<file path="config.mk">
export PLATFORM = asap7
export DESIGN_NAME = ifetch_bus_ctrl
export DESIGN_NICKNAME = d
export VERILOG_FILES = /design/src/rtl/ifetch_bus_ctrl.sv
export SDC_FILE = /design/constraint.sdc
export NUM_CORES = 1
export LEC_CHECK = 0
export BUFFER_PORTS_ARGS = -buffer_cell BUFx2_ASAP7_75t_R
export CAP_MARGIN = 20
export CORE_ASPECT_RATIO = 1.75
export CORE_MARGIN = 1
export CORE_UTILIZATION = 35
export CORNER = TC
export DETAILED_ROUTE_END_ITERATION = 10
export PLACE_DENSITY = 0.76
export SLEW_MARGIN = 20
export SYNTH_ARGS = -nofsm -noshare
export SYNTH_HDL_FRONTEND = slang
export SYNTH_SLANG_ARGS = --single-unit
</file>
<file path="constraint.sdc">
# times in ps, capacitances in fF
create_clock -name cpu_clk -period 316 [get_ports cpu_clk]
set_input_delay 15.8 -clock cpu_clk [delete_from_list [all_inputs] [get_ports cpu_clk]]
set_output_delay 15.8 -clock cpu_clk [all_outputs]
set_load 1 [all_outputs]
</file>
<file path="src/rtl/ifetch_bus_ctrl.sv">
// rtl/ifetch_bus_ctrl.sv - instruction-side bus controller with fetch/debug arbitration
module ifetch_bus_ctrl #(
    parameter int ADDR_WIDTH  = 32,
    parameter int INSTR_WIDTH = 32
) (
    input  logic                   cpu_clk,
    input  logic                   cpu_rstn,
    input  logic [ADDR_WIDTH-1:0]  next_pc,
    output logic                   instr_read_data_valid,
    output logic [INSTR_WIDTH-1:0] instr_read_data,
    input  logic                   dbg_req,
    input  logic                   dbg_we,
    input  logic [ADDR_WIDTH-1:0]  dbg_addr,
    input  logic [INSTR_WIDTH-1:0] dbg_wdata,
    output logic                   dbg_gnt,
    output logic                   dbg_rvalid,
    output logic [INSTR_WIDTH-1:0] dbg_rdata,
    output logic                   bus_req,
    output logic                   bus_we,
    output logic [ADDR_WIDTH-1:0]  bus_addr,
    output logic [INSTR_WIDTH-1:0] bus_wdata,
    input  logic                   bus_gnt,
    input  logic                   bus_rvalid,
    input  logic [INSTR_WIDTH-1:0] bus_rdata
);

    typedef enum logic [1:0] {
        ST_IDLE,
        ST_REQ,
        ST_RESP
    } state_t;

    typedef enum logic {
        OWN_FETCH,
        OWN_DBG
    } owner_t;

    localparam logic [ADDR_WIDTH-1:0] WORD_MASK = ~ADDR_WIDTH'(3);

    state_t                 state, state_nxt;
    owner_t                 owner, owner_nxt;
    logic                   dbg_prio, dbg_prio_nxt;
    logic                   stale, stale_nxt;
    logic [ADDR_WIDTH-1:0]  req_addr, req_addr_nxt;
    logic                   req_we, req_we_nxt;
    logic [INSTR_WIDTH-1:0] req_wdata, req_wdata_nxt;

    logic                   pc_match;
    logic                   resp_fire;
    logic                   issue;

    assign pc_match  = (next_pc == req_addr);
    assign resp_fire = (state == ST_RESP) && bus_rvalid;

    // Request attributes are registered at REQ entry so the bus sees a stable request.
    assign bus_req   = (state == ST_REQ);
    assign bus_we    = req_we;
    assign bus_addr  = req_addr;
    assign bus_wdata = req_wdata;
    assign dbg_gnt   = bus_req && bus_gnt && (owner == OWN_DBG);

    // Responses pass straight through; fetch data is qualified by the live next_pc.
    assign instr_read_data_valid = resp_fire && (owner == OWN_FETCH) && !stale && pc_match;
    assign instr_read_data       = instr_read_data_valid ? bus_rdata : '0;
    assign dbg_rvalid            = resp_fire && (owner == OWN_DBG);
    assign dbg_rdata             = dbg_rvalid ? bus_rdata : '0;

    // Next-state, arbitration and stale tracking.
    always_comb begin
        state_nxt     = state;
        owner_nxt     = owner;
        dbg_prio_nxt  = dbg_prio;
        stale_nxt     = stale;
        req_addr_nxt  = req_addr;
        req_we_nxt    = req_we;
        req_wdata_nxt = req_wdata;
        issue         = 1'b0;

        if ((owner == OWN_FETCH) && (state != ST_IDLE) && !pc_match) begin
            stale_nxt = 1'b1;
        end

        case (state)
            ST_IDLE: begin
                issue = 1'b1;
            end
            ST_REQ: begin
                if (bus_gnt) begin
                    state_nxt = ST_RESP;
                end
            end
            ST_RESP: begin
                if (bus_rvalid) begin
                    // Finishing a fetch hands priority to debug, finishing debug takes it back.
                    dbg_prio_nxt = (owner == OWN_FETCH);
                    issue        = 1'b1;
                end
            end
            default: begin
                state_nxt = ST_IDLE;
            end
        endcase

        if (issue) begin
            state_nxt = ST_REQ;
            stale_nxt = 1'b0;
            if (dbg_req && dbg_prio_nxt) begin
                owner_nxt     = OWN_DBG;
                req_addr_nxt  = dbg_addr & WORD_MASK;
                req_we_nxt    = dbg_we;
                req_wdata_nxt = dbg_wdata;
            end else begin
                owner_nxt     = OWN_FETCH;
                req_addr_nxt  = next_pc & WORD_MASK;
                req_we_nxt    = 1'b0;
                req_wdata_nxt = '0;
            end
        end
    end

    // State register; reset drops any transaction in flight.
    always_ff @(posedge cpu_clk or negedge cpu_rstn) begin
        if (!cpu_rstn) begin
            state     <= ST_IDLE;
            owner     <= OWN_FETCH;
            dbg_prio  <= 1'b1;
            stale     <= 1'b0;
            req_addr  <= '0;
            req_we    <= 1'b0;
            req_wdata <= '0;
        end else begin
            state     <= state_nxt;
            owner     <= owner_nxt;
            dbg_prio  <= dbg_prio_nxt;
            stale     <= stale_nxt;
            req_addr  <= req_addr_nxt;
            req_we    <= req_we_nxt;
            req_wdata <= req_wdata_nxt;
        end
    end

endmodule

</file>
# Yosys cells after proc, flatten, opt, wreduce, memory -nomap -nowiden
# Index checks and enable logic that the tools add are counted.
[totals]
reg_bits = 70
latch_bits = 0
mem_bits_rw = 0
mem_bits_ro = 0
input_bits = 134
out_inout_bits = 133
word_cells = 45
n_memories = 0
[op_classes]
addsub = 0
multipliers = 0
n_div = 0
n_lt_le_gt_ge = 0
n_eq_ne = 5
shift = 0
mux = 15
n_bitwise = 1
reduce_logical = 17
[ops]
columns = ["op", "n"]
rows = [
  ["$mux W32", 4],
  ["$eq A32 B32 Y1", 1],
  ["$logic_and A1 B1 Y1", 10],
  ["$mux W1", 7],
  ["$mux W2", 2],
  ["$pmux W2 S2", 1],
  ["$reduce_bool A2 Y1", 2],
  ["$ne A3 B1 Y1 const B", 1],
  ["$eq A2 B1 Y1 const B", 1],
  ["$eq A2 B2 Y1 const B", 1],
  ["$logic_not A1 Y1", 2],
  ["$logic_not A2 Y1", 1],
  ["$ne A2 B1 Y1 const B", 1],
  ["$pmux W1 S2", 1],
  ["$reduce_and A2 Y1", 1],
  ["$reduce_or A2 Y1", 1],
  ["$not A1 Y1", 1],
]

# Logic depth before layout (Yosys ltp)
# Gate-level depths: netlist (run 1).
[logic_depth]
word_depth = 6
mapped_depth = 6

# Least setup slack after synthesis (run 1)
# No wires, ideal clock.
[synth_path]
path_type = "register to output"
start = "register req_addr[10], in the netlist bus_addr[10]"
end = "output port instr_read_data[10]"
arrival_ps = 280.3
required_time_ps = 300.2
setup_slack_ps = 19.9
path_stages_with_launch = 7
path_cell_list = "DFFASRHQNx1 AOI22x1 AND5x1 AND5x1 AND4x2 BUFx6f AND3x2"
[synth_via]
elab_chain_len = 3
[synth_rtl]
columns = ["element", "line", "text"]
rows = [
  ["start, declared", "44", "logic [ADDR_WIDTH-1:0] req_addr, req_addr_nxt;"],
  ["start signal, assigned", "136", "req_addr <= req_addr_nxt;"],
  ["$eq A32 B32 Y1", "52", "assign pc_match = (next_pc == req_addr);"],
  ["$logic_and A1 B1 Y1", "63", "assign instr_read_data_valid = resp_fire && (owner == OWN_FETCH) && !stale && pc_match;"],
  ["$mux W32", "64", "assign instr_read_data = instr_read_data_valid ? bus_rdata : '0;"],
  ["end, declared", "10", "output logic [INSTR_WIDTH-1:0] instr_read_data,"],
]
# No other way between the ends.

# Final worst setup path (run 1)
[layout_path]
start = "register req_addr[9], in the netlist bus_addr[9]"
end = "output port instr_read_data[30]"
# The elaborated chain is that of the path after synthesis.

==> results of run 1 <==
[Yosys cell counts]
library cell	instances	area [um^2]
AND3x1_ASAP7_75t_R	39	3.41
AO31x2_ASAP7_75t_R	1	0.233
NAND2x1_ASAP7_75t_R	36	3.15
OA22x2_ASAP7_75t_R	2	0.292
OA222x2_ASAP7_75t_R	1	0.175
TIELOx1_ASAP7_75t_R	1	0.0437
OA211x2_ASAP7_75t_R	4	0.467
AND5x1_ASAP7_75t_R	6	0.700
AND4x1_ASAP7_75t_R	41	4.18
BUFx2_ASAP7_75t_R	37	2.70
AND3x2_ASAP7_75t_R	29	2.96
OR2x4_ASAP7_75t_R	1	0.117
AND4x2_ASAP7_75t_R	1	0.117
AOI22x1_ASAP7_75t_R	2	0.292
OAI22x1_ASAP7_75t_R	1	0.146
XOR2x2_ASAP7_75t_R	22	3.53
AO21x1_ASAP7_75t_R	63	5.51
DFFASRHQNx1_ASAP7_75t_R	68	25.8
AO22x1_ASAP7_75t_R	1	0.131
INVx1_ASAP7_75t_R	71	3.11
TIEHIx1_ASAP7_75t_R	1	0.0437
OR2x2_ASAP7_75t_R	4	0.350
XOR2x1_ASAP7_75t_R	1	0.175
OA21x2_ASAP7_75t_R	31	3.16
BUFx6f_ASAP7_75t_R	3	0.437
OAI21x1_ASAP7_75t_R	1	0.117
AND2x2_ASAP7_75t_R	35	3.06
OR4x1_ASAP7_75t_R	1	0.102
NAND3x1_ASAP7_75t_R	1	0.160
NOR2x1_ASAP7_75t_R	3	0.262
[cell type report]
cell class,count,share of cell area
repair buffers,418,0.313
clock inverters,1,0.000714
well taps,132,0.0377
multi-input cells,327,0.321
flip-flops and latches,68,0.252
clock buffers,14,0.0148
tie cells,70,0.0300
inverters,71,0.0304
[where the power goes]
group	switching (W)	internal [W]
clock network	0.0000882	0.0000852
registers	0.0000717	0.000423
logic	0.000453	0.000507
total	0.000613	0.00101
[repair_timing]
item                                    CTS  global route
endpoints found under the hold margin    95            11
pin swaps                                 0             2
hold buffers                            105            11
endpoints found under the setup margin   66            65
setup buffers                             2             1
resized for setup                        29             0
[cells by family after synthesis]
family | count (synthesis) | synth area share
AND/OR/NAND/NOR | 197 | 0.286
buffers and inverters | 111 | 0.0961
AO/OA/AOI/OAI | 107 | 0.162
flip-flops | 68 | 0.397
XOR/XNOR | 23 | 0.0571
other | 2 | 0.00135
[layout by cell type, fill, tap and decap left out]
cell type and n:
BUFx8_ASAP7_75t_R 1, NOR2x1_ASAP7_75t_R 3, XOR2x1_ASAP7_75t_R 1, OR2x2_ASAP7_75t_R 4
BUFx12f_ASAP7_75t_R 1, OA222x2_ASAP7_75t_R 1, BUFx4_ASAP7_75t_R 9, OAI21x1_ASAP7_75t_R 1
INVx3_ASAP7_75t_R 1, AND4x2_ASAP7_75t_R 1, AND3x2_ASAP7_75t_R 29, OAI22x1_ASAP7_75t_R 1
AND2x2_ASAP7_75t_R 35, AOI22x1_ASAP7_75t_R 2, BUFx2_ASAP7_75t_R 356, AO31x2_ASAP7_75t_R 1
TIELOx1_ASAP7_75t_R 2, BUFx6f_ASAP7_75t_R 4, BUFx3_ASAP7_75t_R 59, OA22x2_ASAP7_75t_R 2
AND4x1_ASAP7_75t_R 41, OR2x4_ASAP7_75t_R 1, OA21x2_ASAP7_75t_R 31, AO21x1_ASAP7_75t_R 63
AO22x1_ASAP7_75t_R 1, BUFx10_ASAP7_75t_R 2, NAND2x1_ASAP7_75t_R 36, XOR2x2_ASAP7_75t_R 22
OA211x2_ASAP7_75t_R 4, DFFASRHQNx1_ASAP7_75t_R 68, AND5x1_ASAP7_75t_R 6, INVx1_ASAP7_75t_R 71
NAND3x1_ASAP7_75t_R 1, TIEHIx1_ASAP7_75t_R 68, OR4x1_ASAP7_75t_R 1, AND3x1_ASAP7_75t_R 39
[metrics by stage]
step,hold slack (ps),TNS [ps]
after floorplan,-10.9,0
after global placement,33.5,0
after detailed placement,34.4,0
after CTS,0.437,-2018
after global routing,0.105,-2365
final,1.41,-1977
[worst max-delay path by stage]
stage	start	end	slack, ps	cells after the start
2_1_floorplan	bus_addr[10]	instr_read_data[10]	20	6
3_3_place_gp	bus_addr[23]	instr_read_data[29]	5	7
3_5_place_dp	bus_addr[23]	instr_read_data[30]	4	7
4_1_cts	bus_addr[23]	instr_read_data[30]	-65	7
5_1_grt	bus_addr[17]	instr_read_data[30]	-76	7
6_report	bus_addr[9]	instr_read_data[30]	-66	7
[routing by layer]
| metal | vias up | GRT usage | wire [um] | share of wire |
|---|---|---|---|---|
| M1 | 2550 | - | - | - |
| M2 | 3424 | 0.190 | 629 | 0.30 |
| M3 | 513 | 0.220 | 1090 | 0.52 |
| M4 | 136 | 0.0312 | 224 | 0.11 |
| M5 | 0 | 0.0501 | 142 | 0.068 |
| M6 | 0 | 0 | 0 | 0 |
| M7 | - | 0 | 0 | 0 |
[registers in the layout, summed over array words and instances (netlist names)]
signal     count
bus_we         1
owner          1
stale          1
dbg_prio       1
bus_addr      30
state          2
bus_wdata     32
[critical path: cells and delay by family (launching register included)]
kind | cells | cell delay [ps]
XOR/XNOR | 1 | 38
flip-flops | 1 | 66
buffers and inverters | 2 | 44
AND/OR/NAND/NOR | 4 | 146
==> impl_table.tex, run 1 <==
\begin{tabular}{lr}
\hline
Metric & Value \\
\hline
\multicolumn{2}{l}{\textbf{Status}} \\
\quad Outcome & finished with violations \\
\quad Failing checks & negative setup slack \\
\multicolumn{2}{l}{\textbf{Clock network}} \\
\quad Clock sink count & a little under 70 \\
\quad CTS buffer count & 9 \\
\quad Root buf cell & BUFx4\_ASAP7\_75t\_R \\
\quad Clock-pin slew on the worst setup and hold paths & about 24 ps \\
\quad Buffers from clock root to sink, at most & 2 \\
\quad TritonCTS clock tree & done \\
\quad Insertion delay to the later sink of the worst-skew pair & roughly 64 ps \\
\quad \# H-tree levels & 3 \\
\multicolumn{2}{l}{\textbf{Global routing}} \\
\quad Overall track demand over capacity in global routing & 0.101 \\
\quad Vias in the first global route & $\sim$6400 \\
\quad Overflow after GRT & 0 \\
\quad Pin count of the biggest net entering global routing & between 40 and 50 \\
\quad Global-route wire length before repair & 3180 um \\
\multicolumn{2}{l}{\textbf{Layout}} \\
\quad Antenna fix cells & 0 \\
\quad Signed area change from the synthesized netlist to the final layout & 57.3\% \\
\quad Fraction of final layout cells with drive strength greater than 1 & 0.582 \\
\quad Number of nets in the layout & approximately 1100 \\
\quad Final design utilization & 0.559 \\
\quad Total area of multi-input combinational cells & about 33 um\^{}2 \\
\quad Filler instances & 899 \\
\quad Reg area & $\sim$26 um\^{}2 \\
\quad Final cell area excluding filler cells & 102 um\^{}2 \\
\quad Non-filler instance count after layout & 1101 \\
\multicolumn{2}{l}{\textbf{Routing}} \\
\quad Vias & around 6600 \\
\quad Antenna-violating nets left & 0 \\
\quad Initial detailed-routing violation count & between 150 and 200 \\
\quad Vias/cell & approximately 6.0 \\
\quad Number of iterations in the first detailed-routing pass & 4 \\
\quad Final routed wire length divided by cell count & 1.89 um \\
\quad Residual DRC & 0 \\
\quad Total length of routed wires & around 2100 um \\
\multicolumn{2}{l}{\textbf{Pwr}} \\
\quad Peak ir drop on the vdd network & around 4200 uV \\
\quad Total design power & 0.00163 W \\
\quad Static Leak & approximately 85 nW \\
\quad Power Density & around 16000 nW/um\^{}2 \\
\multicolumn{2}{l}{\textbf{Setup path}} \\
\quad Kind of capture point of the worst setup path & output port \\
\quad Critical register-to-register path endpoint & bus\_addr[18] \\
\quad Critical path data arrival time & about 370 ps \\
\quad Standard cell with the maximum stage delay on the critical path & DFFASRHQNx1\_ASAP7\_75t\_R \\
\quad Biggest fanout along the worst timing path & 26 \\
\quad Path type of the worst setup path & reg2out \\
\quad FF-to-FF Start & state[0] \\
\quad Critical Path, Cell by Cell & XOR2x2 > AND4x1 > AND5x1 > AND4x2 > BUFx12f > AND3x2 > BUFx2 \\
\quad Worst endpoint required time & between 300 and 400 ps \\
\quad Startpoint class of the critical path & register \\
\quad Path depth of the worst reg2reg path & 7 \\
\quad Maximum single-stage delay on the critical path & between 60 and 70 ps \\
\quad R2R setup slack & 22 ps \\
\multicolumn{2}{l}{\textbf{Placement}} \\
\quad Number of placed instances, taps included & 967 \\
\quad HPWL after detailed placement & 1580 um \\
\quad Dpl ws & $\sim$3.7 ps \\
\quad Count of port buffers added during placement & 262 \\
\quad Gpl congestion & around 0.56 \\
\quad Post-Place Cell Area & $\sim$90 um\^{}2 \\
\multicolumn{2}{l}{\textbf{Min path}} \\
\quad Worst Hold Class & in2reg \\
\quad Critical hold path startpoint & dbg\_addr[10] \\
\quad Hold Path Stages & 4 \\
\quad Hold Path End & bus\_addr[10] \\
\multicolumn{2}{l}{\textbf{Logic synthesis}} \\
\quad Post-synth design cell area & 64.9 um\^{}2 \\
\quad Total number of yosys warnings & 1 \\
\quad Cell variety after synth & 30 \\
\quad Cells after Synth & a little over 500 \\
\quad Post-synthesis sequential area ratio & 0.397 \\
\quad Syn Area/Cell & 0.128 um\^{}2 \\
\quad Flip-flop and latch count after synthesis & 68 \\
\multicolumn{2}{l}{\textbf{Job}} \\
\quad Max cap viols & 0 \\
\multicolumn{2}{l}{\textbf{Timing}} \\
\quad Setup-failing EPs final & 33 \\
\quad Min Tclk post-route & approximately 380 ps \\
\quad Setup slack after layout & -65.7 ps \\
\quad Transition time at the pin with the least slew margin & 145 ps \\
\quad Max-slew violations & 0 \\
\quad RSZ-0062 raised after global routing & yes \\
\quad Clock skew after layout & $\sim$5.0 ps \\
\quad Top achievable clock speed & approximately 2600 MHz \\
\quad Final period utilization & 1.21 \\
\quad Count of endpoints failing hold in the final timing report & 0 \\
\quad Max-Slew Margin vs Limit & 0.548 \\
\multicolumn{2}{l}{\textbf{Floorplanning}} \\
\quad Ports placed on the boundary & 267 \\
\quad X dimension of the die & between 10 and 15 um \\
\quad Die height & 20.0 um \\
\quad Core area & 183 um\^{}2 \\
\quad Rows & 66 \\
\quad Initial standard-cell utilization of the core & 0.355 \\
\quad Total Die Area & approximately 250 um\^{}2 \\
\hline
\end{tabular}
Power figures use the tool's default switching activity.
==> run 2, diff against run 1 <==
--- a/config.mk
+++ b/config.mk
@@ -9,10 +9,10 @@
 export CAP_MARGIN = 20
 export CORE_ASPECT_RATIO = 1.75
 export CORE_MARGIN = 1
-export CORE_UTILIZATION = 35
+export CORE_UTILIZATION = 48
 export CORNER = TC
 export DETAILED_ROUTE_END_ITERATION = 10
-export PLACE_DENSITY = 0.76
+export PLACE_DENSITY = 0.94
 export SLEW_MARGIN = 20
 export SYNTH_ARGS = -nofsm -noshare
 export SYNTH_HDL_FRONTEND = slang
==> run 2 against run 1 <==
The run still ends with negative setup slack unresolved. Cell count decreased by 2.7%. Hold slack improved by 0.91 ps. Clock power decreased by 2%. Sequential cell count unchanged. Die area decreased by 24%. Worst setup slack got worse by 5.7 ps. Sequential share of layout area increased by 0.37 points. Cell area decreased by 1.4%. Clock-buffer cell count decreased by 4. Power increased by 0.96%. Highest routed layer unchanged.
==> impl_table.tex, run 2 (synthesized netlist as in run 1, its figures left out) <==
\begin{tabular}{lr}
\hline
Metric & Value \\
\hline
\multicolumn{2}{l}{\textbf{Setup path}} \\
\quad Biggest fanout along the worst timing path & 11 (-58\%) \\
\quad Critical path data arrival time & 372 ps (+6 ps) \\
\quad Path depth of the worst reg2reg path & 7 (unchanged) \\
\quad Path type of the worst setup path & reg2out \\
\quad Startpoint class of the critical path & register \\
\quad R2R setup slack & 35 ps (+13 ps) \\
\quad Maximum single-stage delay on the critical path & 75 ps (+9 ps) \\
\quad Worst endpoint required time & 300 ps (about the same) \\
\quad Critical Path, Cell by Cell & NAND2x1 > AND5x1 > AND5x1 > AND4x2 > BUFx3 > AND3x2 > BUFx2 \\
\quad Standard cell with the maximum stage delay on the critical path & DFFASRHQNx1\_ASAP7\_75t\_R \\
\quad FF-to-FF Start & state[0] \\
\quad Kind of capture point of the worst setup path & output port \\
\quad Dominant cell type by count on the critical path & AND5x1\_ASAP7\_75t\_R \\
\quad Critical register-to-register path endpoint & bus\_addr[4] \\
\multicolumn{2}{l}{\textbf{Layout}} \\
\quad Signed area change from the synthesized netlist to the final layout & 55.1\% \\
\quad Non-filler instance count after layout & 1071 (-2.7\%) \\
\quad Number of nets in the layout & 1089 (-0.91\%) \\
\quad Fraction of final layout cells with drive strength greater than 1 & 0.578 (-0.00436) \\
\quad Number of flip-flops in the largest register & 32 (unchanged) \\
\quad Final cell area excluding filler cells & 101 um\^{}2 (-1.4\%) \\
\quad Highest-count cells in the layout ignoring fill and taps & BUFx2\_ASAP7\_75t\_R, INVx1\_ASAP7\_75t\_R, DFFASRHQNx1\_ASAP7\_75t\_R, TIEHIx1\_ASAP7\_75t\_R, AO21x1\_ASAP7\_75t\_R \\
\quad Antenna fix cells & 0 (unchanged) \\
\quad Commonest non-fill, non-tap cell in the layout & BUFx2\_ASAP7\_75t\_R \\
\multicolumn{2}{l}{\textbf{Routing}} \\
\quad Top layer reached by signal wires & M5 \\
\quad Number of iterations in the first detailed-routing pass & 4 (unchanged) \\
\quad Sum of M3 wire segment lengths after detailed routing & 1190 um (+9.4\%) \\
\quad Total length of routed wires & 2220 um (+6.5\%) \\
\quad Vias/cell & 6.36 (+5.7\%) \\
\quad Antenna-violating nets left & 0 (unchanged) \\
\quad Initial detailed-routing violation count & 81 (-52\%) \\
\quad WL M4 & 322 um (+44\%) \\
\quad Residual DRC & 0 (unchanged) \\
\quad Vias & 6810 (+2.8\%) \\
\quad Post-route M2 wirelength & 576 um (-8.4\%) \\
\quad Final routed wire length divided by cell count & 2.07 um (+9.5\%) \\
\multicolumn{2}{l}{\textbf{Floorplanning}} \\
\quad Die height & 17.4 um (-13\%) \\
\quad Core area & 132 um\^{}2 (-28\%) \\
\quad Total Die Area & 188 um\^{}2 (-24\%) \\
\quad X dimension of the die & 10.8 um (-12\%) \\
\quad Initial standard-cell utilization of the core & 0.491 (+0.136) \\
\quad Ports placed on the boundary & 267 (unchanged) \\
\quad Rows & 56 (-15\%) \\
\multicolumn{2}{l}{\textbf{Min path}} \\
\quad Hold Path End & bus\_addr[15] \\
\quad Worst Hold Class & in2reg \\
\quad Critical hold path startpoint & next\_pc[15] \\
\quad Hold Path Stages & 3 (-1) \\
\multicolumn{2}{l}{\textbf{Clock network}} \\
\quad TritonCTS clock tree & done \\
\quad Clock sink count & 68 (unchanged) \\
\quad \# H-tree levels & 3 (unchanged) \\
\quad Root buf cell & BUFx4\_ASAP7\_75t\_R \\
\quad CTS buffer count & 9 (unchanged) \\
\quad Clock-pin slew on the worst setup and hold paths & 23 ps (about the same) \\
\quad Buffers from clock root to sink, at most & 2 (unchanged) \\
\quad Insertion delay to the later sink of the worst-skew pair & 63 ps (about the same) \\
\multicolumn{2}{l}{\textbf{Timing}} \\
\quad RSZ-0062 raised after global routing & yes \\
\quad Min Tclk post-route & 387 ps (+5.74 ps) \\
\quad Max-Slew Margin vs Limit & 0.531 (-0.0165) \\
\quad Top achievable clock speed & 2580 MHz (-1.5\%) \\
\quad Count of endpoints failing hold in the final timing report & 0 (unchanged) \\
\quad Final period utilization & 1.23 (+0.0182) \\
\quad Setup slack after layout & -71.5 ps (-5.74 ps) \\
\quad Setup-failing EPs final & 33 (unchanged) \\
\quad Final sum of negative setup slack & -2252 ps (-275 ps) \\
\quad Max-slew violations & 0 (unchanged) \\
\quad Transition time at the pin with the least slew margin & 150 ps (+5.28 ps) \\
\quad Clock skew after layout & 3.60 ps (-1.37 ps) \\
\multicolumn{2}{l}{\textbf{Pwr}} \\
\quad Gate power share & 0.592 (+0.002) \\
\quad Register share of total power & 0.304 (about the same) \\
\quad Clock share of power & 0.103 (-0.004) \\
\quad Static Leak & 83.8 nW (-1.4\%) \\
\quad Net switching share of the total power & 0.388 (+0.0121) \\
\quad Internal portion of total power & 0.00100 W (-0.99\%) \\
\quad Peak ir drop on the vdd network & 4810 uV (+15\%) \\
\quad Net switching power figure & 0.000638 W (+4.2\%) \\
\quad Power Density & 16300 nW/um\^{}2 (+2.4\%) \\
\multicolumn{2}{l}{\textbf{Global routing}} \\
\quad Overall track demand over capacity in global routing & 0.140 (+0.0393) \\
\quad Pin count of the biggest net entering global routing & 35 (-15\%) \\
\quad Vias in the first global route & 6605 (+3.6\%) \\
\quad Global-route wire length before repair & 3270 um (+2.8\%) \\
\quad Overflow after GRT & 0 (unchanged) \\
\multicolumn{2}{l}{\textbf{Placement}} \\
\quad Gpl congestion & 0.584 (+4.8\%) \\
\quad Post-Place Cell Area & 91.0 um\^{}2 (-0.35\%) \\
\quad Number of placed instances, taps included & 950 (-1.8\%) \\
\quad Count of port buffers added during placement & 262 (unchanged) \\
\quad HPWL after detailed placement & 1620 um (+2.1\%) \\
\multicolumn{2}{l}{\textbf{Status}} \\
\quad Outcome & finished with violations \\
\quad Failing checks & negative setup slack \\
\multicolumn{2}{l}{\textbf{Job}} \\
\quad Max cap viols & 0 (unchanged) \\
\hline
\end{tabular}
-- run 2: changes by cell type in the layout (fill, tap and decap cells not counted), sizes merged --
cell	change
BUF	-14
INV	+4
-- run 2: timing repair --
item                                    in CTS  in global routing
pin swaps                                    2                  0
endpoints found under the setup margin      66                 42
hold buffers                               100                  2
gates resized for setup                     22                  1
hold endpoints to repair                    95                  2
setup buffers                                4                  0
-- run 2: worst max-delay path: cells and delay by family, from the launching register on --
kind	cells	cell delay [ps]
AND/OR/NAND/NOR	5	181
flip-flops	1	75
buffers and inverters	2	51
-- run 2: power by group through the flow --
| stage | Clock (W) | Sequential (W) | Combinational [W] |
|---|---|---|---|
| after floorplan | 0 | 0.000516 | 0.000601 |
| after detailed placement | 0 | 0.000509 | 0.000923 |
| after global placement | 0 | 0.000504 | 0.000915 |
| final | 0.000169 | 0.000500 | 0.000973 |
| after CTS | 0.000170 | 0.000499 | 0.000961 |
| after global routing | 0.000178 | 0.000506 | 0.00101 |
-- run 2: final cells by class --
cell class              count  area [um^2]
flip-flops and latches     68         25.8
clock inverters             5        0.437
multi-input cells         327         32.8
inverters                  71         3.11
clock buffers              10         1.12
tie cells                  70         3.06
repair buffers            408         31.1
well taps                 112         3.27
fillers                   550         31.6
-- run 2: per-layer routing --
layer | up-vias | GRT usage
M1 | 2529 | -
M3 | 630 | 0.326
M6 | 0 | 0
M5 | 0 | 0.0548
M2 | 3515 | 0.243
M7 | - | 0
M4 | 136 | 0.0540
-- run 2: how the worst max path moves through the flow --
stage / startpoint / depth (start not counted) / to
after floorplan: bus_addr[10] / 6 / instr_read_data[10]
after global placement: bus_addr[28] / 7 / instr_read_data[16]
after detailed placement: bus_addr[28] / 7 / instr_read_data[22]
after CTS: bus_addr[28] / 7 / instr_read_data[17]
after global routing: bus_addr[28] / 7 / instr_read_data[22]
final: bus_addr[28] / 7 / instr_read_data[11]
-- run 2: metrics by stage --
step | hold slack (ps) | setup slack (ps) | utilization | power [W]
detailed placement | 34.5 | -0.767 | 0.688 | 0.00143
floorplan | -10.9 | 19.9 | - | 0.00112
global placement | 34.4 | 7.20 | 0.688 | 0.00142
CTS | 0.00699 | -68.2 | 0.760 | 0.00163
global route | 0.314 | -77.6 | 0.761 | 0.00169
finish | 2.32 | -71.5 | 0.761 | 0.00164
==> run 3, diff against run 2 <==
--- a/config.mk
+++ b/config.mk
@@ -12,6 +12,7 @@
 export CORE_UTILIZATION = 48
 export CORNER = TC
 export DETAILED_ROUTE_END_ITERATION = 10
+export GPL_TIMING_DRIVEN = 0
 export PLACE_DENSITY = 0.94
 export SLEW_MARGIN = 20
 export SYNTH_ARGS = -nofsm -noshare
==> run 3 against run 2 <==
The run still ends with negative setup slack unresolved. Hold slack gained 0.10 ps. Combinational power grew 4%. Fmax shrank 1.5%. Largest cell class is now non-clock buffers.
==> impl_table.tex, run 3 (synthesized netlist as in run 1, its figures left out) <==
\begin{tabular}{lr}
\hline
Metric & Value \\
\hline
\multicolumn{2}{l}{\textbf{Timing}} \\
\quad Min Tclk post-route & 393 ps (+5.92 ps) \\
\quad Top achievable clock speed & 2540 MHz (-1.5\%) \\
\quad Transition time at the pin with the least slew margin & 71.9 ps (-78.1 ps) \\
\quad Clock skew after layout & 3.94 ps (+0.334 ps) \\
\quad Max-Slew Margin vs Limit & 0.775 (+0.244) \\
\quad RSZ-0062 raised after global routing & yes \\
\quad Count of endpoints failing hold in the final timing report & 0 (unchanged) \\
\quad Setup-failing EPs final & 33 (unchanged) \\
\quad Setup slack after layout & -77.4 ps (-5.92 ps) \\
\quad Final period utilization & 1.24 (+0.0187) \\
\quad Max-slew violations & 0 (unchanged) \\
\multicolumn{2}{l}{\textbf{Placement}} \\
\quad Count of port buffers added during placement & 262 (unchanged) \\
\quad Gpl congestion & 0.562 (-3.7\%) \\
\quad HPWL after detailed placement & 1630 um (+0.80\%) \\
\quad Number of placed instances, taps included & 950 (unchanged) \\
\multicolumn{2}{l}{\textbf{Pwr}} \\
\quad Power Density & 15800 nW/um\^{}2 (-2.9\%) \\
\quad Static Leak & 99.9 nW (+19\%) \\
\quad Peak ir drop on the vdd network & 4210 uV (-12\%) \\
\multicolumn{2}{l}{\textbf{Layout}} \\
\quad Antenna fix cells & 0 (unchanged) \\
\quad Final design utilization & 0.808 (+0.0468) \\
\quad Signed area change from the synthesized netlist to the final layout & 64.6\% \\
\quad Commonest non-fill, non-tap cell in the layout & BUFx2\_ASAP7\_75t\_R \\
\quad Highest-count cells in the layout ignoring fill and taps & BUFx2\_ASAP7\_75t\_R, BUFx3\_ASAP7\_75t\_R, INVx1\_ASAP7\_75t\_R \\
\quad Number of flip-flops in the largest register & 32 (unchanged) \\
\quad Number of nets in the layout & 1116 (+2.5\%) \\
\quad Non-filler instance count after layout & 1099 (+2.6\%) \\
\quad Fraction of final layout cells with drive strength greater than 1 & 0.593 (+0.0150) \\
\multicolumn{2}{l}{\textbf{Global routing}} \\
\quad Global-route wire length before repair & 3360 um (+2.8\%) \\
\quad Pin count of the biggest net entering global routing & 69 (+97\%) \\
\quad Overflow after GRT & 0 (unchanged) \\
\quad Overall track demand over capacity in global routing & 0.143 (+0.00238) \\
\quad Vias in the first global route & 6764 (+2.4\%) \\
\multicolumn{2}{l}{\textbf{Floorplanning}} \\
\quad Core area & 132 um\^{}2 (unchanged) \\
\quad Rows & 56 (unchanged) \\
\quad Total Die Area & 188 um\^{}2 (unchanged) \\
\quad X dimension of the die & 10.8 um (unchanged) \\
\quad Initial standard-cell utilization of the core & 0.491 (unchanged) \\
\quad Ports placed on the boundary & 267 (unchanged) \\
\quad Die height & 17.4 um (unchanged) \\
\multicolumn{2}{l}{\textbf{Setup path}} \\
\quad Launching element of the worst setup path & bus\_addr[8] \\
\quad Worst endpoint required time & 300 ps (about the same) \\
\quad Startpoint class of the critical path & register \\
\quad FF-to-FF Start & state[1] \\
\quad Kind of capture point of the worst setup path & output port \\
\quad Critical path data arrival time & 378 ps (+6 ps) \\
\quad Biggest fanout along the worst timing path & 10 (-1) \\
\quad Path type of the worst setup path & reg2out \\
\multicolumn{2}{l}{\textbf{Clock network}} \\
\quad \# H-tree levels & 3 (unchanged) \\
\quad Clock-pin slew on the worst setup and hold paths & 24 ps (about the same) \\
\quad CTS buffer count & 9 (unchanged) \\
\quad Buffers from clock root to sink, at most & 2 (unchanged) \\
\quad Clock sink count & 68 (unchanged) \\
\quad TritonCTS clock tree & done \\
\quad Root buf cell & BUFx4\_ASAP7\_75t\_R \\
\quad Insertion delay to the later sink of the worst-skew pair & 62 ps (about the same) \\
\multicolumn{2}{l}{\textbf{Status}} \\
\quad Failing checks & negative setup slack \\
\quad Outcome & finished with violations \\
\multicolumn{2}{l}{\textbf{Min path}} \\
\quad Critical hold path startpoint & dbg\_wdata[26] \\
\quad Worst Hold Class & in2reg \\
\multicolumn{2}{l}{\textbf{Routing}} \\
\quad Vias & 7241 (+6.3\%) \\
\quad Antenna-violating nets left & 0 (unchanged) \\
\quad Initial detailed-routing violation count & 173 (+110\%) \\
\quad Vias/cell & 6.59 (+3.6\%) \\
\quad Residual DRC & 0 (unchanged) \\
\quad Final routed wire length divided by cell count & 2.28 um (+10\%) \\
\quad Number of iterations in the first detailed-routing pass & 4 (unchanged) \\
\quad Total length of routed wires & 2510 um (+13\%) \\
\multicolumn{2}{l}{\textbf{Job}} \\
\quad Max cap viols & 0 (unchanged) \\
\hline
\end{tabular}
-- run 3: timing repair --
item / CTS / global route
hold endpoints to repair: 131 / 17
pin swaps: 2 / 2
endpoints found under the setup margin: 66 / 118
hold buffers: 94 / 5
gates cloned: 2 / 1
gates resized for setup: 57 / 79
setup buffers: 23 / 7
-- run 3: per-stage QoR --
stage / hold WS [ps] / setup TNS (ps) / power, W / area (um^2) / setup WS [ps]
after floorplan: -10.9 / 0 / 0.00112 / 67.9 / 19.9
after global placement: 33.2 / -726 / 0.00137 / 90.3 / -17.9
after detailed placement: 34.0 / -867 / 0.00138 / 90.3 / -20.7
after CTS: 0.0749 / -2237 / 0.00164 / 102 / -72.8
after global routing: 0.302 / -2645 / 0.00174 / 107 / -83.9
final: 2.43 / -2366 / 0.00169 / 107 / -77.4
-- run 3: final timing paths --
kind / endpoint / slack, ps / depth (start not counted)
max: instr_read_data[24] / -77 / 7
max reg2reg: bus_wdata[29] / 4 / 8
min: bus_wdata[26] / 2 / 4
min in group asynchronous: bus_wdata[3] / 8 / 5
min reg2reg: stale / 57 / 1
max in group asynchronous: dbg_prio / 232 / 6
-- run 3: per-layer routing --
metal	GRT usage	part of all wire	wire, um	vias to the layer above
M7	0	0	0	-
M4	0.0480	0.15	366	150
M1	-	-	-	2585
M6	0	0	0	0
M3	0.327	0.53	1320	771
M5	0.0613	0.063	159	0
M2	0.254	0.26	656	3735
-- run 3: final cells by class --
| class | count | area, um^2 |
|---|---|---|
| Fill cell | 542 | 25.4 |
| Sequential cell | 68 | 25.8 |
| Buffer | 39 | 3.75 |
| Multi-Input combinational cell | 327 | 34.1 |
| Clock buffer | 11 | 1.20 |
| Tie cell | 70 | 3.06 |
| Inverter | 71 | 3.22 |
| Clock inverter | 5 | 0.423 |
| Timing Repair Buffer | 396 | 32.0 |
| Tap cell | 112 | 3.27 |
-- run 3: worst max-delay path, cell delays in order (launching register included) --
cell and delay (ps):
DFFASRHQNx1_ASAP7_75t_R 72, OR2x2_ASAP7_75t_R 29, AND5x1_ASAP7_75t_R 36, AND5x1_ASAP7_75t_R 42, AND4x2_ASAP7_75t_R 52, BUFx6f_ASAP7_75t_R 30, AND3x2_ASAP7_75t_R 31, BUFx3_ASAP7_75t_R 19
-- run 3: report_power, final --
part	switching (W)	internal (W)	leakage, nW	total, W
combinational	0.000479	0.000534	86.4	0.00101
clock	0.0000997	0.0000752	1.94	0.000175
sequential	0.0000836	0.000422	11.5	0.000506
total	0.000662	0.00103	99.9	0.00169
